The PDK used here is ASAP7 with modified .lib files: the timing, capacitance and power values were changed, while the .lef, .gds and wire RC files are unchanged. All results below are for the modified .lib, and differ from what the original PDK gives.

<file path="src/rtl/sim_uart_boot.sv">
// Simulation boot loader: receives a length-prefixed image over UART into imem,
// then reports 0xAA followed by the 8-bit image checksum on txd.
module sim_uart_boot #(
    parameter int CLKS_PER_BIT = 5,
    parameter int IMEM_WORDS   = 1024
) (
    input  logic sys_clock,
    input  logic reset,
    input  logic rxd,
    output logic txd
);
    localparam int          AW        = (IMEM_WORDS > 1) ? $clog2(IMEM_WORDS) : 1;
    localparam logic [15:0] BIT_LAST  = 16'(CLKS_PER_BIT - 1);
    localparam logic [15:0] HALF_LAST = 16'(CLKS_PER_BIT / 2 - 1);
    localparam logic [31:0] WORDS     = 32'(IMEM_WORDS);

    typedef enum logic [1:0] {RX_IDLE, RX_START, RX_DATA, RX_STOP} rx_state_e;
    typedef enum logic [1:0] {LD_HDR, LD_LOAD, LD_REPORT, LD_DONE} ld_state_e;

    logic [31:0] imem [IMEM_WORDS];

    logic        rx_s1_q, rx_s2_q, rx_prev_q;
    rx_state_e   rx_state_q;
    logic [15:0] rx_cnt_q;
    logic [2:0]  rx_bit_q;
    logic [7:0]  rx_shift_q, rx_byte_q;
    logic        rx_valid_q;

    ld_state_e   ld_state_q;
    logic [1:0]  hdr_idx_q;
    logic [31:0] length_q, count_q;
    logic [7:0]  csum_q;

    logic        tx_q;
    logic [15:0] tx_cnt_q;
    logic [4:0]  tx_left_q;
    logic [19:0] tx_shift_q;

    logic [31:0]   length_d;
    logic [7:0]    csum_d;
    logic [7:0]    tx_sum;
    logic          tx_start;
    logic          mem_we;
    logic [AW-1:0] mem_word;
    logic [1:0]    mem_lane;

    always_comb begin
        length_d = length_q;
        length_d[8*hdr_idx_q +: 8] = rx_byte_q;
        csum_d   = csum_q + rx_byte_q;
        tx_sum   = (ld_state_q == LD_HDR) ? 8'h00 : csum_d;
        tx_start = rx_valid_q &&
                   (((ld_state_q == LD_HDR) && (hdr_idx_q == 2'd3) && (length_d == 32'd0)) ||
                    ((ld_state_q == LD_LOAD) && (count_q == length_q - 32'd1)));
        // Bytes past the end of imem are still counted and summed, just not stored.
        mem_we   = !reset && rx_valid_q && (ld_state_q == LD_LOAD) &&
                   ({2'b00, count_q[31:2]} < WORDS);
        mem_word = count_q[AW+1:2];
        mem_lane = count_q[1:0];
    end

    always_ff @(posedge sys_clock) begin
        if (mem_we) begin
            imem[mem_word][8*mem_lane +: 8] <= rx_byte_q;
        end
    end

    always_ff @(posedge sys_clock) begin
        if (reset) begin
            rx_s1_q    <= 1'b1;
            rx_s2_q    <= 1'b1;
            rx_prev_q  <= 1'b1;
            rx_state_q <= RX_IDLE;
            rx_cnt_q   <= '0;
            rx_bit_q   <= '0;
            rx_shift_q <= '0;
            rx_byte_q  <= '0;
            rx_valid_q <= 1'b0;
            ld_state_q <= LD_HDR;
            hdr_idx_q  <= '0;
            length_q   <= '0;
            count_q    <= '0;
            csum_q     <= '0;
            tx_q       <= 1'b1;
            tx_cnt_q   <= '0;
            tx_left_q  <= '0;
            tx_shift_q <= '1;
        end else begin
            rx_s1_q    <= rxd;
            rx_s2_q    <= rx_s1_q;
            rx_prev_q  <= rx_s2_q;
            rx_valid_q <= 1'b0;

            case (rx_state_q)
                RX_IDLE: begin
                    if (rx_prev_q && !rx_s2_q) begin
                        rx_state_q <= RX_START;
                        rx_cnt_q   <= '0;
                    end
                end
                RX_START: begin
                    if (rx_cnt_q == HALF_LAST) begin
                        rx_cnt_q   <= '0;
                        rx_bit_q   <= '0;
                        rx_state_q <= rx_s2_q ? RX_IDLE : RX_DATA;
                    end else begin
                        rx_cnt_q <= rx_cnt_q + 16'd1;
                    end
                end
                RX_DATA: begin
                    if (rx_cnt_q == BIT_LAST) begin
                        rx_cnt_q   <= '0;
                        rx_shift_q <= {rx_s2_q, rx_shift_q[7:1]};
                        rx_bit_q   <= rx_bit_q + 3'd1;
                        if (rx_bit_q == 3'd7) rx_state_q <= RX_STOP;
                    end else begin
                        rx_cnt_q <= rx_cnt_q + 16'd1;
                    end
                end
                RX_STOP: begin
                    if (rx_cnt_q == BIT_LAST) begin
                        rx_cnt_q   <= '0;
                        rx_state_q <= RX_IDLE;
                        if (rx_s2_q) begin
                            rx_valid_q <= 1'b1;
                            rx_byte_q  <= rx_shift_q;
                        end
                    end else begin
                        rx_cnt_q <= rx_cnt_q + 16'd1;
                    end
                end
                default: rx_state_q <= RX_IDLE;
            endcase

            case (ld_state_q)
                LD_HDR: begin
                    count_q <= '0;
                    csum_q  <= '0;
                    if (rx_valid_q) begin
                        length_q  <= length_d;
                        hdr_idx_q <= hdr_idx_q + 2'd1;
                        if (hdr_idx_q == 2'd3) begin
                            ld_state_q <= (length_d == 32'd0) ? LD_REPORT : LD_LOAD;
                        end
                    end
                end
                LD_LOAD: begin
                    if (rx_valid_q) begin
                        count_q <= count_q + 32'd1;
                        csum_q  <= csum_d;
                        if (count_q == length_q - 32'd1) ld_state_q <= LD_REPORT;
                    end
                end
                LD_REPORT: begin
                    if (tx_left_q == 5'd0) ld_state_q <= LD_DONE;
                end
                default: ;
            endcase

            // Both report frames go out as one 20-bit shift; the top pad bit holds idle after the last stop.
            if (tx_start) begin
                tx_q       <= 1'b0;
                tx_shift_q <= {2'b11, tx_sum, 1'b0, 1'b1, 8'hAA};
                tx_left_q  <= 5'd20;
                tx_cnt_q   <= '0;
            end else if (tx_left_q != 5'd0) begin
                if (tx_cnt_q == BIT_LAST) begin
                    tx_cnt_q   <= '0;
                    tx_q       <= tx_shift_q[0];
                    tx_shift_q <= {1'b1, tx_shift_q[19:1]};
                    tx_left_q  <= tx_left_q - 5'd1;
                end else begin
                    tx_cnt_q <= tx_cnt_q + 16'd1;
                end
            end
        end
    end

    assign txd = tx_q;

endmodule

</file>
<file path="config.mk">
export PLATFORM = asap7
export DESIGN_NAME = sim_uart_boot
export DESIGN_NICKNAME = d
export VERILOG_FILES = /design/src/rtl/sim_uart_boot.sv
export SDC_FILE = /design/constraint.sdc
export NUM_CORES = 1
export LEC_CHECK = 0
export BUFFER_PORTS_ARGS = -buffer_cell BUFx2_ASAP7_75t_R
export CORE_AREA = 0.5 0.5 17.6 17.8
export CORNER = WC
export DETAILED_ROUTE_END_ITERATION = 6
export DIE_AREA = 0 0 18.1 18.3
export GPL_ROUTABILITY_DRIVEN = 0
export PLACE_DENSITY = 0.65
export SETUP_SLACK_MARGIN = 2.0
export SYNTH_ARGS = -nofsm -noshare
export SYNTH_HDL_FRONTEND = slang
export SYNTH_SLANG_ARGS = --single-unit
export WC_NLDM_LIB_FILES = /design/modified/asap7sc7p5t_AO_RVT_SS_nldm_211120.lib /design/modified/asap7sc7p5t_INVBUF_RVT_SS_nldm_220122.lib /design/modified/asap7sc7p5t_OA_RVT_SS_nldm_211120.lib /design/modified/asap7sc7p5t_SIMPLE_RVT_SS_nldm_211120.lib /design/modified/asap7sc7p5t_SEQ_RVT_SS_nldm_220123.lib
</file>
<file path="constraint.sdc">
# times in ps, capacitances in fF
create_clock -name sys_clock -period 790 [get_ports sys_clock]
set_clock_uncertainty 10 [all_clocks]
set_input_delay 158 -clock sys_clock [delete_from_list [all_inputs] [get_ports sys_clock]]
set_output_delay 158 -clock sys_clock [all_outputs]
set_load 2 [all_outputs]
</file>
<file path="asap7_excerpts/config.mk">
# Excerpt of asap7/config.mk
# The design's config.mk overrides what is set with ?=.
export DONT_USE_CELLS          = *x1p*_ASAP7* *xp*_ASAP7*
export DONT_USE_CELLS          += SDF* ICG*
export IO_PLACER_H             ?= M4
export IO_PLACER_V             ?= M5
export MIN_ROUTING_LAYER       ?= M2
export MIN_CLK_ROUTING_LAYER   ?= M4
export MAX_ROUTING_LAYER       ?= M7
</file>
<file path="asap7_excerpts/tech.lef">
# Excerpt of asap7/lef/asap7_tech_1x_201209.lef
LAYER M1
  TYPE ROUTING ;
  DIRECTION VERTICAL ;
  PITCH 0.036 ;
  WIDTH 0.018 ;
END M1
LAYER M2
  TYPE ROUTING ;
  DIRECTION HORIZONTAL ;
  WIDTH 0.018 ;
  PITCH 0.045 0.036 ;
END M2
LAYER M3
  TYPE ROUTING ;
  DIRECTION VERTICAL ;
  PITCH 0.036 ;
  WIDTH 0.018 ;
END M3
LAYER M4
  TYPE ROUTING ;
  DIRECTION HORIZONTAL ;
  PITCH 0.048 ;
  WIDTH 0.024 ;
END M4
LAYER M5
  TYPE ROUTING ;
  DIRECTION VERTICAL ;
  PITCH 0.048 ;
  WIDTH 0.024 ;
END M5
LAYER M6
  TYPE ROUTING ;
  DIRECTION HORIZONTAL ;
  PITCH 0.064 ;
  WIDTH 0.032 ;
END M6
LAYER M7
  TYPE ROUTING ;
  DIRECTION VERTICAL ;
  PITCH 0.064 ;
  WIDTH 0.032 ;
  TYPE ROUTING ;
  DIRECTION VERTICAL ;
END M7
# Excerpt of asap7/lef/asap7sc7p5t_28_R_1x_220121a.lef
SITE asap7sc7p5t
  CLASS CORE ;
  SIZE 0.054 BY 0.270 ;
END asap7sc7p5t
</file>
<file path="asap7_excerpts/setRC.tcl">
# Excerpt of asap7/setRC.tcl
# Resistance in kohm and capacitance in fF, per um of wire. Final timing uses extracted values instead.
set_layer_rc -layer M2 -resistance 4.62311E-02 -capacitance 1.84542E-01
set_layer_rc -layer M3 -resistance 3.63251E-02 -capacitance 1.53955E-01
set_layer_rc -layer M4 -resistance 2.03083E-02 -capacitance 1.89434E-01
set_layer_rc -layer M5 -resistance 1.93005E-02 -capacitance 1.71593E-01
set_layer_rc -layer M6 -resistance 1.18619E-02 -capacitance 1.76146E-01
set_layer_rc -layer M7 -resistance 1.25311E-02 -capacitance 1.47030E-01
set_wire_rc -signal -resistance 3.23151E-02 -capacitance 1.73323E-01
set_wire_rc -clock -resistance 5.13971E-02 -capacitance 1.44549E-01
</file>
<file path="asap7_excerpts/modified/cells.lib">
/* modified .lib (not the original values) */
/* An excerpt, not the whole library; the values are the modified ones that the flow read. It holds,
   for a selection of cell families, the type with the most instances after synthesis (run 1). It
   also covers part of the worst setup path after synthesis (run 1). Some of that path's arcs have
   their delay table, with only the index points near the path's slews and loads. Where several
   tables fit an arc's edges, the slowest sets its delay; tables that set no delay on this path are
   left out. The other tables are samples, cut to their first index points. All files have the units
   and conditions of the first. Other cells, attributes and tables are omitted. */
/* /design/modified/asap7sc7p5t_AO_RVT_SS_nldm_211120.lib (modified) */
library (asap7sc7p5t_AO_RVT_SS_nldm_211120) {
  delay_model : table_lookup;
  capacitive_load_unit (1,ff);
  leakage_power_unit : "1pW";
  time_unit : "1ps";
  voltage_unit : "1V";
  input_threshold_pct_fall : 50;
  input_threshold_pct_rise : 50;
  nom_voltage : 0.63;
  output_threshold_pct_fall : 50;
  output_threshold_pct_rise : 50;
  slew_lower_threshold_pct_fall : 10;
  slew_lower_threshold_pct_rise : 10;
  slew_upper_threshold_pct_fall : 90;
  slew_upper_threshold_pct_rise : 90;
  lu_table_template (delay_template_7x7_x1) {
    variable_1 : input_net_transition;
    variable_2 : total_output_net_capacitance;
  }
  cell (AO21x1_ASAP7_75t_R) {
    area : 0.08748;
    leakage_power () {
      value : 1866.82;
    }
    pin (Y) {
      direction : output;
      function : "(A1 * A2) + (B)";
      max_capacitance : 46.08;
      timing () {
        related_pin : "A1";
        timing_sense : positive_unate;
        timing_type : combinational;
        cell_rise (delay_template_7x7_x1) {
          index_1 ("5, 10");
          index_2 ("0.72, 1.44");
          values ( \
            "18.1525, 22.0152", \
            "19.0814, 22.9464" \
          );
        }
      }
    }
    pin (A1) {
      direction : input;
      capacitance : 0.478491;
    }
    pin (A2) {
      direction : input;
      capacitance : 0.491274;
    }
    pin (B) {
      direction : input;
      capacitance : 0.492101;
    }
  }
}
/* /design/modified/asap7sc7p5t_INVBUF_RVT_SS_nldm_220122.lib (modified) */
library (asap7sc7p5t_INVBUF_RVT_SS_nldm_211120) {
  lu_table_template (delay_template_7x7_x1) {
    variable_1 : input_net_transition;
    variable_2 : total_output_net_capacitance;
  }
  power_lut_template (power_template_7x7_x1) {
    variable_1 : input_transition_time;
    variable_2 : total_output_net_capacitance;
  }
  cell (BUFx2_ASAP7_75t_R) {
    area : 0.0729;
    leakage_power () {
      value : 3790.66;
    }
    pin (Y) {
      direction : output;
      function : "A";
      max_capacitance : 92.16;
      timing () {
        related_pin : "A";
        timing_sense : positive_unate;
        timing_type : combinational;
        cell_rise (delay_template_7x7_x1) {
          index_1 ("5, 10, 20");
          index_2 ("1.44, 2.88, 5.76");
          values ( \
            "21.7223, 26.4373, 35.0352", \
            "23.4107, 28.1468, 36.6563", \
            "26.6083, 31.3017, 39.9075" \
          );
        }
      }
      internal_power () {
        related_pin : "A";
        rise_power (power_template_7x7_x1) {
          index_1 ("5, 10");
          index_2 ("1.44, 2.88, 5.76");
          values ( \
            "0.153366, 0.160352, 0.165818", \
            "0.151246, 0.157997, 0.163522" \
          );
        }
      }
    }
    pin (A) {
      direction : input;
      capacitance : 0.46598;
    }
  }
  cell (INVx1_ASAP7_75t_R) {
    area : 0.04374;
    leakage_power () {
      value : 1322.39;
    }
    pin (Y) {
      direction : output;
      function : "!A";
      max_capacitance : 46.08;
      timing () {
        related_pin : "A";
        timing_sense : negative_unate;
        timing_type : combinational;
        cell_fall (delay_template_7x7_x1) {
          index_1 ("40, 80, 160");
          index_2 ("0.72, 1.44, 2.88, 5.76, 11.52");
          values ( \
            "13.1129, 17.1795, 23.3047, 33.4869, 53.7487", \
            "17.684, 23.5461, 32.1403, 44.7811, 65.2319", \
            "23.9303, 32.025, 43.8675, 61.8107, 87.4504" \
          );
        }
      }
    }
    pin (A) {
      direction : input;
      capacitance : 0.428287;
    }
  }
}
/* /design/modified/asap7sc7p5t_OA_RVT_SS_nldm_211120.lib (modified) */
library (asap7sc7p5t_OA_RVT_SS_nldm_211120) {
  lu_table_template (delay_template_7x7_x1) {
    variable_1 : input_net_transition;
    variable_2 : total_output_net_capacitance;
  }
  cell (OA211x2_ASAP7_75t_R) {
    area : 0.11664;
    leakage_power () {
      value : 3120.16;
    }
    pin (Y) {
      direction : output;
      function : "(A1 * B * C) + (A2 * B * C)";
      max_capacitance : 92.16;
    }
    pin (A1) {
      direction : input;
      capacitance : 0.420842;
    }
    pin (A2) {
      direction : input;
      capacitance : 0.447705;
    }
    pin (B) {
      direction : input;
      capacitance : 0.339396;
    }
    pin (C) {
      direction : input;
      capacitance : 0.348895;
    }
  }
  cell (OA33x2_ASAP7_75t_R) {
    area : 0.1458;
    pin (Y) {
      direction : output;
      function : "(A1 * B1) + (A1 * B2) + (A1 * B3) + (A2 * B1) + (A2 * B2) + (A2 * B3) + (A3 * B1) + (A3 * B2) + (A3 * B3)";
      max_capacitance : 92.16;
      timing () {
        related_pin : "B1";
        timing_sense : positive_unate;
        timing_type : combinational;
        when : "(A1 * !A2 * !A3 * !B2 * !B3)";
        cell_fall (delay_template_7x7_x1) {
          index_1 ("5, 10, 20");
          index_2 ("1.44, 2.88, 5.76");
          values ( \
            "48.8675, 54.8597, 64.1542", \
            "49.803, 55.8002, 65.0961", \
            "51.2674, 57.2872, 66.5791" \
          );
        }
      }
    }
    pin (A1) {
      direction : input;
      capacitance : 0.442187;
    }
    pin (A2) {
      direction : input;
      capacitance : 0.415973;
    }
    pin (A3) {
      direction : input;
      capacitance : 0.47337;
    }
    pin (B1) {
      direction : input;
      capacitance : 0.471821;
    }
    pin (B2) {
      direction : input;
      capacitance : 0.453475;
    }
    pin (B3) {
      direction : input;
      capacitance : 0.505249;
    }
  }
}
/* /design/modified/asap7sc7p5t_SIMPLE_RVT_SS_nldm_211120.lib (modified) */
library (asap7sc7p5t_SIMPLE_RVT_SS_nldm_211120) {
  lu_table_template (delay_template_7x7_x1) {
    variable_1 : input_net_transition;
    variable_2 : total_output_net_capacitance;
  }
  power_lut_template (power_template_7x7_x1) {
    variable_1 : input_transition_time;
    variable_2 : total_output_net_capacitance;
  }
  cell (AND3x1_ASAP7_75t_R) {
    area : 0.08748;
    leakage_power () {
      value : 1914.91;
    }
    pin (Y) {
      direction : output;
      function : "(A * B * C)";
      max_capacitance : 46.08;
      timing () {
        related_pin : "A";
        timing_sense : positive_unate;
        timing_type : combinational;
        cell_rise (delay_template_7x7_x1) {
          index_1 ("5, 10");
          index_2 ("0.72, 1.44");
          values ( \
            "16.8288, 19.8902", \
            "17.464, 20.5073" \
          );
        }
      }
    }
    pin (A) {
      direction : input;
      capacitance : 0.526721;
    }
    pin (B) {
      direction : input;
      capacitance : 0.490688;
    }
    pin (C) {
      direction : input;
      capacitance : 0.489929;
    }
  }
  cell (FAx1_ASAP7_75t_R) {
    area : 0.20412;
    leakage_power () {
      value : 4196.14;
    }
    pin (CON) {
      direction : output;
      function : "(!A * !B) + (!A * !CI) + (!B * !CI)";
      max_capacitance : 46.08;
      timing () {
        related_pin : "A";
        timing_sense : negative_unate;
        timing_type : combinational;
        when : "(B * !CI)";
        cell_rise (delay_template_7x7_x1) {
          index_1 ("20, 40");
          index_2 ("0.72, 1.44");
          values ( \
            "31.6913, 40.4772", \
            "36.7343, 45.5271" \
          );
        }
      }
    }
    pin (SN) {
      direction : output;
      function : "(A * B * !CI) + (A * !B * CI) + (!A * B * CI) + (!A * !B * !CI)";
      max_capacitance : 46.08;
      timing () {
        related_pin : "CON";
        timing_sense : negative_unate;
        timing_type : combinational_rise;
        when : "(!A * !B * CI)";
        cell_rise (delay_template_7x7_x1) {
          index_1 ("40, 80");
          index_2 ("0.72, 1.44");
          values ( \
            "26.2257, 33.4206", \
            "33.9835, 43.7988" \
          );
        }
      }
    }
    pin (A) {
      direction : input;
      capacitance : 1.32832;
    }
    pin (B) {
      direction : input;
      capacitance : 1.45342;
    }
    pin (CI) {
      direction : input;
      capacitance : 1.10292;
    }
  }
  cell (NAND2x1_ASAP7_75t_R) {
    area : 0.08748;
    leakage_power () {
      value : 2141.79;
    }
    pin (Y) {
      direction : output;
      function : "(!A) + (!B)";
      max_capacitance : 46.08;
      internal_power () {
        related_pin : "B";
        rise_power (power_template_7x7_x1) {
          index_1 ("5, 10");
          index_2 ("0.72, 1.44, 2.88");
          values ( \
            "0.209026, 0.215564, 0.22032", \
            "0.200441, 0.208628, 0.214298" \
          );
        }
      }
    }
    pin (A) {
      direction : input;
      capacitance : 0.675176;
    }
    pin (B) {
      direction : input;
      capacitance : 0.674844;
    }
  }
  cell (NAND3x1_ASAP7_75t_R) {
    area : 0.16038;
    pin (Y) {
      direction : output;
      function : "(!A) + (!B) + (!C)";
      max_capacitance : 46.08;
      timing () {
        related_pin : "C";
        timing_sense : negative_unate;
        timing_type : combinational;
        cell_rise (delay_template_7x7_x1) {
          index_1 ("10, 20");
          index_2 ("0.72, 1.44");
          values ( \
            "15.1834, 18.5016", \
            "17.484, 20.8772" \
          );
        }
      }
    }
    pin (A) {
      direction : input;
      capacitance : 0.879869;
    }
    pin (B) {
      direction : input;
      capacitance : 0.85491;
    }
    pin (C) {
      direction : input;
      capacitance : 0.817074;
    }
  }
  cell (NOR2x1_ASAP7_75t_R) {
    area : 0.08748;
    leakage_power () {
      value : 2448.08;
    }
    pin (Y) {
      direction : output;
      function : "(!A * !B)";
      max_capacitance : 46.08;
      timing () {
        related_pin : "A";
        timing_sense : negative_unate;
        timing_type : combinational;
        cell_rise (delay_template_7x7_x1) {
          index_1 ("5, 10, 20");
          index_2 ("0.72, 1.44, 2.88");
          values ( \
            "6.97235, 9.2974, 13.8968", \
            "7.7884, 10.1307, 14.749", \
            "9.2011, 11.5609, 16.2072" \
          );
        }
      }
    }
    pin (A) {
      direction : input;
      capacitance : 0.930803;
    }
    pin (B) {
      direction : input;
      capacitance : 0.946097;
    }
  }
  cell (OR3x1_ASAP7_75t_R) {
    area : 0.08748;
    leakage_power () {
      value : 1369.98;
    }
    pin (Y) {
      direction : output;
      function : "(A) + (B) + (C)";
      max_capacitance : 46.08;
    }
    pin (A) {
      direction : input;
      capacitance : 0.516228;
    }
    pin (B) {
      direction : input;
      capacitance : 0.480249;
    }
    pin (C) {
      direction : input;
      capacitance : 0.480739;
    }
  }
  cell (OR4x1_ASAP7_75t_R) {
    area : 0.10206;
    pin (Y) {
      direction : output;
      function : "(A) + (B) + (C) + (D)";
      max_capacitance : 46.08;
      timing () {
        related_pin : "B";
        timing_sense : positive_unate;
        timing_type : combinational;
        cell_fall (delay_template_7x7_x1) {
          index_1 ("10, 20");
          index_2 ("0.72, 1.44, 2.88");
          values ( \
            "41.3896, 46.1917, 53.8604", \
            "42.747, 47.5534, 55.2208" \
          );
        }
      }
    }
    pin (A) {
      direction : input;
      capacitance : 0.520749;
    }
    pin (B) {
      direction : input;
      capacitance : 0.479287;
    }
    pin (C) {
      direction : input;
      capacitance : 0.475502;
    }
    pin (D) {
      direction : input;
      capacitance : 0.493449;
    }
  }
  cell (XNOR2x2_ASAP7_75t_R) {
    area : 0.16038;
    leakage_power () {
      value : 6002.33;
    }
    pin (Y) {
      direction : output;
      function : "(A * B) + (!A * !B)";
      max_capacitance : 92.16;
      timing () {
        related_pin : "A";
        timing_sense : positive_unate;
        timing_type : combinational;
        when : "B";
        cell_rise (delay_template_7x7_x1) {
          index_1 ("5, 10");
          index_2 ("1.44, 2.88");
          values ( \
            "20.6246, 24.4308", \
            "21.4805, 25.2881" \
          );
        }
      }
    }
    pin (A) {
      direction : input;
      capacitance : 0.839038;
    }
    pin (B) {
      direction : input;
      capacitance : 0.798676;
    }
  }
}
/* /design/modified/asap7sc7p5t_SEQ_RVT_SS_nldm_220123.lib (modified) */
library (asap7sc7p5t_SEQ_RVT_SS_nldm_220123) {
  lu_table_template (delay_template_7x7) {
    variable_1 : input_net_transition;
    variable_2 : total_output_net_capacitance;
  }
  power_lut_template (passive_power_template_7x1) {
    variable_1 : input_transition_time;
  }
  cell (DFFHQNx1_ASAP7_75t_R) {
    area : 0.2916;
    leakage_power () {
      value : 5005.7;
    }
    pin (QN) {
      direction : output;
      function : "IQN";
      max_capacitance : 46.08;
      timing () {
        related_pin : "CLK";
        timing_sense : non_unate;
        timing_type : rising_edge;
        cell_rise (delay_template_7x7) {
          index_1 ("5, 10");
          index_2 ("2.88, 5.76");
          values ( \
            "66.7851, 82.6185", \
            "68.1409, 83.9715" \
          );
        }
      }
    }
    pin (CLK) {
      direction : input;
      capacitance : 0.401974;
      internal_power () {
        when : "(!D * !QN)";
        fall_power (passive_power_template_7x1) {
          index_1 ("5, 10, 20");
          values ( \
            "0.550588, 0.548023, 0.543024" \
          );
        }
      }
    }
    pin (D) {
      direction : input;
      capacitance : 0.472253;
    }
    ff (IQN,IQNN) {
      clocked_on : "CLK";
      next_state : "!D";
    }
  }
}
</file>
# results with the modified .lib
# Use of the excerpt's cells after synthesis (run 1)
# lib_cell count total_area_um2
set synth_cells_by_type {}
lappend synth_cells_by_type {DFFHQNx1 157 45.781}
lappend synth_cells_by_type {BUFx2 98 7.144}
lappend synth_cells_by_type {NAND2x1 90 7.873}
lappend synth_cells_by_type {AND3x1 69 6.036}
lappend synth_cells_by_type {OA211x2 58 6.765}
lappend synth_cells_by_type {INVx1 48 2.100}
lappend synth_cells_by_type {AO21x1 40 3.499}
lappend synth_cells_by_type {XNOR2x2 36 5.774}
lappend synth_cells_by_type {OR3x1 35 3.062}
lappend synth_cells_by_type {NOR2x1 21 1.837}
lappend synth_cells_by_type {OR4x1 18 1.837}
lappend synth_cells_by_type {NAND3x1 16 2.566}
lappend synth_cells_by_type {OA33x2 7 1.021}
lappend synth_cells_by_type {FAx1 6 1.225}
lappend synth_cells_by_type {{types not in the excerpt (28)} 289 32.980}
lappend synth_cells_by_type {{all cells} 988 129.500}

# Cell delays on the worst setup path before layout (run 1)
# OpenSTA, ideal clock, no wires.
dict set report synth_launch {
  path_type {register to register}
  launch_clock_arrival_ps 0.0
}
# lib_cell arc edge_in_out input_transition_ps fanout load_cap_fF arc_delay_ps
set synth_arcs {}
lappend synth_arcs {DFFHQNx1 {CLK to QN} {rise to rise} 0.0 6 3.10 66.6}
lappend synth_arcs {INVx1 {A to Y} {rise to fall} 46.3 5 3.01 25.2}
lappend synth_arcs {FAx1 {A to CON} {fall to rise} 28.6 1 0.43 30.3}
lappend synth_arcs {INVx1 {A to Y} {rise to fall} 45.7 1 1.10 16.1}
lappend synth_arcs {FAx1 {CI to CON} {fall to rise} 16.5 1 0.43 25.6}
lappend synth_arcs {INVx1 {A to Y} {rise to fall} 45.7 1 1.10 16.1}
lappend synth_arcs {FAx1 {CI to CON} {fall to rise} 16.5 1 0.43 25.6}
lappend synth_arcs {INVx1 {A to Y} {rise to fall} 45.7 1 1.10 16.1}
lappend synth_arcs {FAx1 {CI to CON} {fall to rise} 16.5 1 0.43 25.6}
lappend synth_arcs {INVx1 {A to Y} {rise to fall} 45.7 1 1.10 16.1}
lappend synth_arcs {FAx1 {CI to CON} {fall to rise} 16.5 1 1.10 33.9}
lappend synth_arcs {FAx1 {CI to CON} {rise to fall} 61.3 1 0.83 36.0}
lappend synth_arcs {FAx1 {CON to SN} {fall to rise} 42.0 1 0.43 23.6}
lappend synth_arcs {INVx1 {A to Y} {rise to fall} 47.8 2 1.43 18.4}
lappend synth_arcs {OR4x1 {B to Y} {fall to fall} 19.1 1 0.47 41.0}
lappend synth_arcs {OA33x2 {B1 to Y} {fall to fall} 15.0 1 0.78 47.8}
lappend synth_arcs {NAND3x1 {C to Y} {fall to rise} 19.6 1 0.47 16.2}
dict set report synth_capture {
  arrival_ps 480.0
  t_required_ps 757.9
  slack_ps 277.9
}

# results with the modified .lib
==> results.md, run 1 <==
- Num Clock Sinks: 157
- Total setup buffers inserted after CTS: 0
- Setup tns final: 0 ps
- Hpwl dp: 1540 um
- Final hold violation count: 0
- Worst-path maximum fanout: 6
- Number of instances in the synthesized netlist: 988
- Setup repair after global routing missed its margin: no
- Maximum frequency from static timing analysis: 1860 MHz
- Number of DRC markers in iteration 0: 219
- Worst-skew pair later-pin latency: 108 ps
- Crit end category: register
- Drt drc: 0
- Post-cts repair resize count: 0
- TritonCTS buffer count: 17
- Site row count: 63
- Main area contributors after synthesis: DFFHQNx1_ASAP7_75t_R (35%), NAND2x1_ASAP7_75t_R (6.1%), BUFx2_ASAP7_75t_R (5.5%)
- Number of buffer and inverter instances along the worst setup path: 6
- Max-capacitance violation count: 0
- Worst Slack Setup Final: 252 ps
- R2R Setup Slk: 252 ps
- Syn. warnings: 1
- Final WL: 2210 um
- Net total in the final layout: 913
- Cell chain of the critical path: INVx1 > FAx1 > INVx1 > FAx1 > INVx1 > FAx1 > INVx1 > FAx1 > INVx1 > FAx1 > FAx1 > INVx1 > OR4x1 > OA33x2 > NAND3x1
- Number of inserted filler cells in the final layout: 1431
- Cell count after placement: 1011
- Effective utilization at floorplan: 0.448
- IO Pins: 4
- Top Family by Delay on Critical Path: adder cells
- Number of buffers inserted for hold repair after clock tree synthesis: 0
- M2 WL: 975 um
- M3 wirelength from detailed routing: 1080 um
- Fraction of final layout cells sized beyond drive strength 1: 0.310
- Via Count: 8181
- Via count of the first global-routing pass: 7392
- Min cycle time layout: 538 ps
- Total overflow reported by the global router: 0
- Wire length of the first global-routing pass: 3580 um
- Max Root-Sink Buffers: 2
- Yosys reg bits: 157
- Max VDD drop: 1280 uV
- Floorplan die area: 331 sq um
- H-tree levels: 4
- Tightest Pin Transition: 258 ps
- Gr usage total: 0.0827
- Top flip-flop cell by instance count after synthesis: DFFHQNx1_ASAP7_75t_R
- Netlist area before placement: 130 sq um
- Synthesized net count: 997
- Leak pwr: 3030 nW
- Relative slew slack: 0.195
- Run status: completed
- Maximum number of pins on one net before global-route repair: 79
- Number of distinct library cell variants in the gate-level netlist after synthesis: 42
- Instance area after placement: 125 sq um
- Vertical extent of the die: 18.3 um
- Via density per instance: 7.85
- Place WS: 249 ps
- Startpoint kind of the worst setup timing path: register
- Mean area per synthesized cell: 0.131 sq um
- Die width: 18.1 um
- Total length of routed M4 wires: 124 um
- Power consumption: 0.000424 W
- Fin. max-slew vios: 0
- Pre-Repair DR Iteration Count: 6
- Number of nets with antenna violations after detailed routing: 0
- Input/output buffers: 3
- CP Capture Point: tx_shift_q[16]
- Worst EP required: 868 ps
- Area added between synthesis and finish: 2.08%
- Stages on worst setup path: 15
- Worst Reg-to-Reg Cells: 15
- TritonCTS clock tree: done
- Fraction of the cycle the final worst path needs: 0.681
- Critical Path Start: rx_byte_q[1]
- Reg2reg end: tx_shift_q[16]
- Worst R2R Start: rx_byte_q[1]
- Final setup violating endpoints: 0
- Average wire per cell in the routed design: 2.12 um
- Master cell of the clock root buffer: BUFx4_ASAP7_75t_R
- Power per unit of standard cell area: 3210 nW/um^2
- Non-filler instance count after layout: 1042
- Area leader, netlist: DFFHQNx1_ASAP7_75t_R
- Sequential area share after synthesis: 0.354
- Final design instance area without fill: 132 sq um
- Slowest stage cell, crit path: DFFHQNx1_ASAP7_75t_R
- Hold/Removal Path Class: register to register
- Ant. Diodes: 0
- Core region area: 289 sq um
- Delay contributed by the slowest stage of the critical path: 77 ps
- Fraction of post-synthesis cell area in the top cell type by area: 0.354
- Post-CTS clock slew at the launch and capture registers of the worst setup and hold paths: 21 ps
- Critical path start-end classification: register to register
- Share of flip-flops with an asynchronous set or reset after synthesis: 0
- Arrival time reported for the critical path endpoint: 616 ps
-- final cells by class --
type	instances	area (sq um)	area share
multi-input combinational	677	73.7	0.557
clock buffer	19	4.24	0.0321
sequential	157	45.8	0.346
inverter	48	2.11	0.0160
timing repair buffer	3	0.219	0.00165
tap	126	3.67	0.0278
clock inverter	12	2.48	0.0187
-- cell families (layout without fill, tap and decap cells) --
logic type,count (synthesis),count (layout),synth area share
simple gates,408,408,0.300
compound gates,189,189,0.168
flops,157,157,0.354
buf+inv,154,82,0.0775
xor+xnor,73,73,0.0905
fa+ha+maj,7,7,0.0105
-- through the flow --
| step | util | hold WS [ps] |
|---|---|---|
| global route | 0.457 | 40.6 |
| global placement | 0.434 | 37.5 |
| finish | 0.457 | 37.2 |
| floorplan | - | 36.1 |
| CTS | 0.457 | 37.6 |
| detailed placement | 0.434 | 37.1 |
-- power by group --
group | switching (W) | internal, W
Combinational | 0.00000545 | 0.00000384
Sequential | 0.00000124 | 0.000228
Clock | 0.0000720 | 0.000110
Total | 0.0000787 | 0.000342
-- routing by layer --
metal	up-vias	part of all wire	global-route usage
M5	0	0.013	0.0155
M4	24	0.056	0.0172
M2	4577	0.44	0.211
M3	309	0.49	0.160
M6	0	0	0
M7	-	0	0
M1	3271	-	-
-- cell usage in the layout, fill, tap and decap left out, types with 3 or more instances in the layout --
cell type                   n
DFFHQNx1_ASAP7_75t_R      157
NAND2x1_ASAP7_75t_R        90
AND3x1_ASAP7_75t_R         69
OA211x2_ASAP7_75t_R        58
AND2x2_ASAP7_75t_R         57
INVx1_ASAP7_75t_R          47
AO21x1_ASAP7_75t_R         40
AND4x1_ASAP7_75t_R         39
XOR2x2_ASAP7_75t_R         36
XNOR2x2_ASAP7_75t_R        36
OR3x1_ASAP7_75t_R          35
OAI21x1_ASAP7_75t_R        29
OR2x2_ASAP7_75t_R          28
NOR2x1_ASAP7_75t_R         21
AND5x1_ASAP7_75t_R         19
OR4x1_ASAP7_75t_R          18
NAND3x1_ASAP7_75t_R        16
BUFx10_ASAP7_75t_R         16
OA21x2_ASAP7_75t_R         14
AO32x1_ASAP7_75t_R         11
AOI21x1_ASAP7_75t_R         9
OAI22x1_ASAP7_75t_R         9
OA33x2_ASAP7_75t_R          7
OR5x1_ASAP7_75t_R           6
FAx1_ASAP7_75t_R            6
INVx2_ASAP7_75t_R           3
OR2x4_ASAP7_75t_R           3
OR4x2_ASAP7_75t_R           3
INVx4_ASAP7_75t_R           3
CKINVDCx5p33_ASAP7_75t_R    3
BUFx2_ASAP7_75t_R           3
-- how the worst min path moves through the flow --
stage                     slack, ps  cells after the start     from  endpoint
final                            37                      1  rx_s1_q   rx_s2_q
after detailed placement         37                      1  rx_s1_q   rx_s2_q
after global routing             41                      1  rx_s1_q   rx_s2_q
after CTS                        38                      1  rx_s1_q   rx_s2_q
after global placement           37                      1  rx_s1_q   rx_s2_q
after floorplan                  36                      1  rx_s1_q   rx_s2_q
-- synth_stat cells, drive strengths merged, types with 21 or more instances --
cell	number
DFFHQN	157
BUF	106
NAND2	90
AND3	70
AND2	59
OA211	58
INV	48
AO21	40
AND4	39
XNOR2	37
XOR2	36
OR3	35
OR2	31
OAI21	29
NOR2	21
OR4	21
-- registers in the layout, indices dropped and copies added, names as in the netlist, 3 cells and up --
signal	flops
length_q	32
rx_cnt_q	16
tx_left_q	5
count_q	32
rx_byte_q	8
csum_q	8
tx_shift_q	18
rx_bit_q	3
rx_shift_q	8
tx_cnt_q	16
Note: power is estimated with default switching activity, not from simulation.
==> run 2: changes to the inputs <==
--- a/config.mk
+++ b/config.mk
@@ -5,11 +5,12 @@
 export SDC_FILE = /design/constraint.sdc
 export NUM_CORES = 1
 export LEC_CHECK = 0
+export ABC_AREA = 1
 export BUFFER_PORTS_ARGS = -buffer_cell BUFx2_ASAP7_75t_R
-export CORE_AREA = 0.5 0.5 17.6 17.8
+export CORE_AREA = 0.5 0.5 18.7 18.9
 export CORNER = WC
 export DETAILED_ROUTE_END_ITERATION = 6
-export DIE_AREA = 0 0 18.1 18.3
+export DIE_AREA = 0 0 19.2 19.4
 export GPL_ROUTABILITY_DRIVEN = 0
 export PLACE_DENSITY = 0.65
 export SETUP_SLACK_MARGIN = 2.0
==> constraint.sdc (replaced) <==
# times in ps, capacitances in fF
create_clock -name sys_clock -period 500 [get_ports sys_clock]
set_clock_uncertainty 10 [all_clocks]
set_input_delay 100 -clock sys_clock [delete_from_list [all_inputs] [get_ports sys_clock]]
set_output_delay 100 -clock sys_clock [all_outputs]
set_load 2 [all_outputs]
# results with the modified .lib
==> results.md, run 2 <==
- Leak pwr: 3490 nW (+15%)
- Number of distinct library cell variants in the gate-level netlist after synthesis: 35 (-17%)
- Area added between synthesis and finish: 4.09%
- Worst Reg-to-Reg Cells: 15 (unchanged)
- Commonest cells after routing, fill and taps aside: NAND2x1_ASAP7_75t_R (165), INVx1_ASAP7_75t_R (164), NOR2x1_ASAP7_75t_R (158)
- Power per unit of standard cell area: 4380 nW/um^2 (+37%)
- Min cycle time layout: 464 ps (-74.0 ps)
- CP Capture Point: csum_q[7]
- IO Pins: 4 (unchanged)
- Number of nets with antenna violations after detailed routing: 0 (unchanged)
- Worst R2R Start: rx_byte_q[1]
- Registers with the highest flip-flop counts: count_q x32, length_q x32, tx_shift_q x18
- Tightest Pin Transition: 150 ps (-108 ps)
- Total overflow reported by the global router: 0 (unchanged)
- Via count of the first global-routing pass: 8525 (+15%)
- Final hold slack: 20.1 ps (-17.2 ps)
- Sequential Area: 45.8 sq um (unchanged)
- Sequential area share after synthesis: 0.313 (-0.0408)
- Crit end category: register
- Via Count: 9105 (+11%)
- Clk network pwr share: 0.423 (-0.007)
- Total setup buffers inserted after CTS: 0 (unchanged)
- TritonCTS clock tree: done
- Main area contributors after synthesis: DFFHQNx1_ASAP7_75t_R (31%), NAND2x1_ASAP7_75t_R (9.9%), NOR2x1_ASAP7_75t_R (9.4%)
- Sw Ratio: 0.202 (+0.0167)
- Hpwl dp: 1900 um (+23%)
- Gr usage total: 0.0837 (+0.000983)
- Place WS: 35.3 ps (-214 ps)
- Setup repair after global routing missed its margin: no
- Cell count after placement: 1318 (+30%)
- Yosys reg bits: 157 (unchanged)
- Final setup violating endpoints: 0 (unchanged)
- Critical Path Start: rx_byte_q[1]
- Ant. Diodes: 0 (unchanged)
- Drt drc: 0 (unchanged)
- Most repeated cell in the gate-level netlist after synthesis: INVx1_ASAP7_75t_R
- Setup tns final: 0 ps (unchanged)
- Core region area: 333 sq um (+15%)
- Net total in the final layout: 1211 (+33%)
- Register share of total power: 0.543 (about the same)
- Average wire per cell in the routed design: 1.82 um (-14%)
- Num Clock Sinks: 157 (unchanged)
- H-tree levels: 4 (unchanged)
- Synthesized net count: 1250 (+25%)
- Proportion of power drawn by combinational gates: 0.034 (+0.007)
- Number of DRC markers in iteration 0: 158 (-28%)
- Die width: 19.2 um (+6.1%)
- Most frequent cells after synthesis: INVx1_ASAP7_75t_R (166), NAND2x1_ASAP7_75t_R (165), NOR2x1_ASAP7_75t_R (158)
- Area leader, netlist: DFFHQNx1_ASAP7_75t_R
- Share of flip-flops with an asynchronous set or reset after synthesis: 0 (unchanged)
- Via density per instance: 6.74 (-14%)
- Post-CTS clock slew at the launch and capture registers of the worst setup and hold paths: 23 ps (+2 ps)
- Relative slew slack: 0.532 (+0.337)
- Fin. max-slew vios: 0 (unchanged)
- Instance area after placement: 146 sq um (+16%)
- Floorplan die area: 372 sq um (+12%)
- Number of inserted filler cells in the final layout: 1676 (+17%)
- Worst EP required: 580 ps (-288 ps)
- Pre-Repair DR Iteration Count: 4 (-2)
- Fraction of post-synthesis cell area in the top cell type by area: 0.313 (-0.0408)
- Number of instances in the synthesized netlist: 1241 (+26%)
- Commonest non-fill, non-tap cell in the layout: NAND2x1_ASAP7_75t_R
- TritonCTS buffer count: 17 (unchanged)
- Mean area per synthesized cell: 0.118 sq um (-10%)
- Netlist area before placement: 146 sq um (+13%)
- Fraction of final layout cells sized beyond drive strength 1: 0.213 (-0.0969)
- R2R Setup Slk: 36 ps (-216 ps)
- Startpoint kind of the worst setup timing path: register
- Input/output buffers: 3 (unchanged)
- Final WL: 2460 um (+11%)
- Worst Slack Setup Final: 35.6 ps (-216 ps)
- Effective utilization at floorplan: 0.440 (-0.00806)
- Final design instance area without fill: 152 sq um (+15%)
- Run status: completed
- Power Internal: 0.000529 W (+55%)
- Hold/Removal Path Class: input pin to register
- Maximum number of pins on one net before global-route repair: 39 (-51%)
- Final hold violation count: 0 (unchanged)
- Reg2reg end: csum_q[7]
- Master cell of the clock root buffer: BUFx4_ASAP7_75t_R
- Worst-skew pair later-pin latency: 109 ps (about the same)
- Critical path start-end classification: register to register
- Non-filler instance count after layout: 1351 (+30%)
- Max Root-Sink Buffers: 2 (unchanged)
- Max-capacitance violation count: 0 (unchanged)
- Multi-input gate area in the final layout: 86.2 sq um (+17%)
- Site row count: 68 (+7.9%)
- Top flip-flop cell by instance count after synthesis: DFFHQNx1_ASAP7_75t_R
- Arrival time reported for the critical path endpoint: 544 ps (-72 ps)
- Wire length of the first global-routing pass: 4060 um (+13%)
- Max VDD drop: 2410 uV (+88%)
- Worst-path maximum fanout: 4 (-2)
- Maximum frequency from static timing analysis: 2150 MHz (+16%)
- Syn. warnings: 1 (unchanged)
- Net switching power: 0.000135 W (+72%)
- Vertical extent of the die: 19.4 um (+6.0%)
- Fraction of the cycle the final worst path needs: 0.929 (+0.247)
## run 2: cell count changes after synthesis, moves of 29 or more
cell / previous run / this run
AND3x1_ASAP7_75t_R: 69 / 104
AOI21x1_ASAP7_75t_R: 9 / 55
INVx1_ASAP7_75t_R: 48 / 166
NAND2x1_ASAP7_75t_R: 90 / 165
NOR2x1_ASAP7_75t_R: 21 / 158
XNOR2x2_ASAP7_75t_R: 36 / 7
## run 2: through the flow
step	utilization	power (W)
2_1_floorplan	-	0.000396
3_3_place_gp	0.437	0.000397
3_5_place_dp	0.437	0.000397
4_1_cts	0.458	0.000673
5_1_grt	0.458	0.000683
6_report	0.458	0.000668
## run 2: layout make-up
type                       count  share of cell area
clock buffer                  18              0.0250
clock inverter                14              0.0188
inverter                     171              0.0497
multi-input combinational    830               0.565
sequential                   157               0.300
tap                          136              0.0260
timing repair buffer          25              0.0147
## run 2: what timing repair did
action / CTS / global route
gates resized for setup: 0 / 0
endpoints found under the setup margin: 0 / 0
endpoints found under the hold margin: 1 / 0
hold buffers: 1 / 0
## run 2: worst min path at each step
stage	startpoint	endpoint	slack [ps]	cells past startpoint
6_report	rxd	rx_s1_q	20	4
2_1_floorplan	rx_s1_q	rx_s2_q	36	1
5_1_grt	rxd	rx_s1_q	14	4
4_1_cts	rxd	rx_s1_q	14	4
3_5_place_dp	rx_s1_q	rx_s2_q	39	1
3_3_place_gp	rx_s1_q	rx_s2_q	37	1
## run 2: power by group through the flow
| stage | registers, W | clock network, W | logic [W] |
|---|---|---|---|
| after global placement | 0.000374 | 0 | 0.0000226 |
| after global routing | 0.000362 | 0.000297 | 0.0000240 |
| final | 0.000363 | 0.000282 | 0.0000226 |
| after CTS | 0.000363 | 0.000287 | 0.0000228 |
| after detailed placement | 0.000374 | 0 | 0.0000227 |
| after floorplan | 0.000374 | 0 | 0.0000219 |
## run 2: worst max-delay path, cell delays in order (launching register included)
cell and delay [ps]:
DFFHQNx1_ASAP7_75t_R 64, INVx1_ASAP7_75t_R 24, FAx1_ASAP7_75t_R 32, INVx1_ASAP7_75t_R 17, FAx1_ASAP7_75t_R 26, INVx1_ASAP7_75t_R 17
FAx1_ASAP7_75t_R 27, INVx1_ASAP7_75t_R 17, FAx1_ASAP7_75t_R 27, INVx1_ASAP7_75t_R 17, FAx1_ASAP7_75t_R 35, FAx1_ASAP7_75t_R 37
XOR2x2_ASAP7_75t_R 30, XOR2x2_ASAP7_75t_R 31, AO22x1_ASAP7_75t_R 22, AND2x2_ASAP7_75t_R 14
## run 2: cell families (layout without fill, tap and decap cells)
kind of cell	count (synthesis)	after routing	share of synthesized area
AO/OA/AOI/OAI	200	200	0.153
XOR/XNOR	33	33	0.0363
adder cells (fa/ha/maj)	6	6	0.00836
buffers and inverters	254	228	0.0988
flip-flops	157	157	0.313
AND/OR/NAND/NOR	591	591	0.391
## run 2: per-layer routing
metal	GRT usage	wire length [um]	up-vias
M3	0.166	1220	199
M5	0.0145	25	0
M4	0.0163	94	28
M2	0.211	1120	5006
M7	0	0	-
M1	-	-	3872
M6	0	0	0
==> run 3: changes to the inputs <==
--- a/config.mk
+++ b/config.mk
@@ -12,7 +12,8 @@
 export DETAILED_ROUTE_END_ITERATION = 6
 export DIE_AREA = 0 0 19.2 19.4
 export GPL_ROUTABILITY_DRIVEN = 0
-export PLACE_DENSITY = 0.65
+export PLACE_DENSITY = 0.6
+export REMOVE_ABC_BUFFERS = 1
 export SETUP_SLACK_MARGIN = 2.0
 export SYNTH_ARGS = -nofsm -noshare
 export SYNTH_HDL_FRONTEND = slang
# results with the modified .lib
==> results.md, run 3 (synthesis results as in run 2) <==
- Run status: completed
- Vertical extent of the die: 19.4 um (unchanged)
- Cell count after placement: 1319 (+0.076%)
- Via density per instance: 6.85 (+1.7%)
- Setup tns final: 0 ps (unchanged)
- Hold path endpoint: rx_s1_q
- Hold Startpoint: rxd
- Worst Reg-to-Reg Cells: 15 (unchanged)
- Commonest cells after routing, fill and taps aside: INVx1_ASAP7_75t_R (166), NAND2x1_ASAP7_75t_R (165), NOR2x1_ASAP7_75t_R (158)
- Gr usage total: 0.0884 (+0.00471)
- Total overflow reported by the global router: 0 (unchanged)
- Arrival time reported for the critical path endpoint: 545 ps (about the same)
- Delay contributed by the slowest stage of the critical path: 64 ps (about the same)
- Number of DRC markers in iteration 0: 160 (+1.3%)
- Registers with the highest flip-flop counts: count_q x32, length_q x32, tx_shift_q x18
- Effective utilization at floorplan: 0.440 (unchanged)
- Slowest stage cell, crit path: DFFHQNx1_ASAP7_75t_R
- Worst-skew pair later-pin latency: 110 ps (about the same)
- Ant. Diodes: 0 (unchanged)
- Worst-path maximum fanout: 4 (unchanged)
- Hold/Removal Path Class: input pin to register
- Via Count: 9253 (+1.6%)
- Tightest Pin Transition: 146 ps (-3.35 ps)
- Site row count: 68 (unchanged)
- Final WL: 2600 um (+5.9%)
- H-tree levels: 4 (unchanged)
- Worst R2R Start: rx_byte_q[1]
- Area added between synthesis and finish: 2.90%
- Final hold violation count: 0 (unchanged)
- Min cycle time layout: 462 ps (-2.85 ps)
- Crit end category: register
- Max VDD drop: 1980 uV (-18%)
- Maximum number of pins on one net before global-route repair: 55 (+41%)
- Startpoint kind of the worst setup timing path: register
- Die width: 19.2 um (unchanged)
- Num Clock Sinks: 157 (unchanged)
- Via count of the first global-routing pass: 8604 (+0.93%)
- Fin. max-slew vios: 0 (unchanged)
- Drt drc: 0 (unchanged)
- Maximum frequency from static timing analysis: 2170 MHz (+0.62%)
- Worst EP required: 584 ps (+4 ps)
- CP most frequent cell: FAx1_ASAP7_75t_R
- Max-capacitance violation count: 0 (unchanged)
- Critical Path Start: rx_byte_q[1]
- Pre-Repair DR Iteration Count: 4 (unchanged)
- Floorplan die area: 372 sq um (unchanged)
- TritonCTS buffer count: 17 (unchanged)
- Setup repair after global routing missed its margin: no
- Wire length of the first global-routing pass: 4200 um (+3.6%)
- Core region area: 333 sq um (unchanged)
- Number of nets with antenna violations after detailed routing: 0 (unchanged)
- R2R Setup Slk: 38 ps (+3 ps)
- Reg2reg end: csum_q[7]
- Post-CTS clock slew at the launch and capture registers of the worst setup and hold paths: 21 ps (-2 ps)
- Max Root-Sink Buffers: 2 (unchanged)
- Number of buffer and inverter instances along the worst setup path: 5 (unchanged)
- Relative slew slack: 0.543 (+0.0105)
- TritonCTS clock tree: done
- Final setup violating endpoints: 0 (unchanged)
- Master cell of the clock root buffer: BUFx4_ASAP7_75t_R
- Average wire per cell in the routed design: 1.93 um (+6.0%)
- Leak pwr: 3470 nW (-0.61%)
- Cell chain of the critical path: INVx1 > FAx1 > INVx1 > FAx1 > INVx1 > FAx1 > INVx1 > FAx1 > INVx1 > FAx1 > FAx1 > XOR2x2 > XOR2x2 > AO22x1 > AND2x2
- Net total in the final layout: 1212 (+0.083%)
- Worst Hold Depth: 4 (unchanged)
- Commonest non-fill, non-tap cell in the layout: INVx1_ASAP7_75t_R
- IO Pins: 4 (unchanged)
- Fraction of the cycle the final worst path needs: 0.923 (-0.00569)
- Input/output buffers: 3 (unchanged)
- Total setup buffers inserted after CTS: 0 (unchanged)
- Power per unit of standard cell area: 4280 nW/um^2 (-2.4%)
- Hpwl dp: 1990 um (+4.6%)
- Top Family by Delay on Critical Path: adder cells
- Critical path start-end classification: register to register
- Fraction of final layout cells sized beyond drive strength 1: 0.211 (-0.00230)
- Non-filler instance count after layout: 1350 (-0.074%)
[run 3: worst max-delay path by stage]
stage / to / slack (ps) / cells after the start
global placement: csum_q[7] / 35 / 15
floorplan: csum_q[7] / 52 / 15
finish: csum_q[7] / 38 / 15
global route: csum_q[7] / 18 / 15
CTS: csum_q[7] / 35 / 15
detailed placement: csum_q[7] / 35 / 15
[run 3: tightest hold or removal path, stage by stage]
cell,delay (ps)
BUFx2_ASAP7_75t_R,20
BUFx2_ASAP7_75t_R,23
NOR2x1_ASAP7_75t_R,5
INVx1_ASAP7_75t_R,5
[run 3: stage by stage]
| stage | instance area, sq um | setup WS [ps] | total power, W | hold WS (ps) | utilization |
|---|---|---|---|---|---|
| 3_5_place_dp | 146 | 35.2 | 0.000397 | 37.2 | 0.438 |
| 3_3_place_gp | 146 | 35.3 | 0.000397 | 36.7 | 0.438 |
| 4_1_cts | 151 | 35.0 | 0.000648 | 13.8 | 0.452 |
| 6_report | 151 | 38.4 | 0.000644 | 19.2 | 0.452 |
| 2_1_floorplan | 140 | 52.0 | 0.000392 | 36.1 | - |
| 5_1_grt | 151 | 18.3 | 0.000658 | 11.6 | 0.452 |
[run 3: what timing repair did]
action | 4_1_cts | 5_1_grt
hold buffers | 1 | 0
endpoints found under the hold margin | 1 | 0
resized for setup | 0 | 0
[run 3: routing by layer]
layer	part of all wire	up-vias	track usage	routed length [um]
M1	-	3869	-	-
M2	0.45	5085	0.219	1170
M3	0.49	274	0.176	1290
M4	0.043	25	0.0218	113
M5	0.010	0	0.0140	27
M6	0	0	0	0
M7	0	-	0	0
[run 3: cell type report]
| class | count | area, sq um |
|---|---|---|
| clock inverters | 12 | 1.02 |
| inverters | 171 | 7.58 |
| fillers | 1693 | 182 |
| flip-flops and latches | 157 | 45.8 |
| repair buffers | 26 | 2.33 |
| clock buffers | 18 | 3.81 |
| multi-input cells | 830 | 86.2 |
| well taps | 136 | 3.97 |
[run 3: report_power, final]
group / internal, W / leakage (nW) / switching (W)
sequential: 0.000361 / 654 / 0.00000150
combinational: 0.00000663 / 2630 / 0.0000130
clock: 0.000152 / 190 / 0.000107
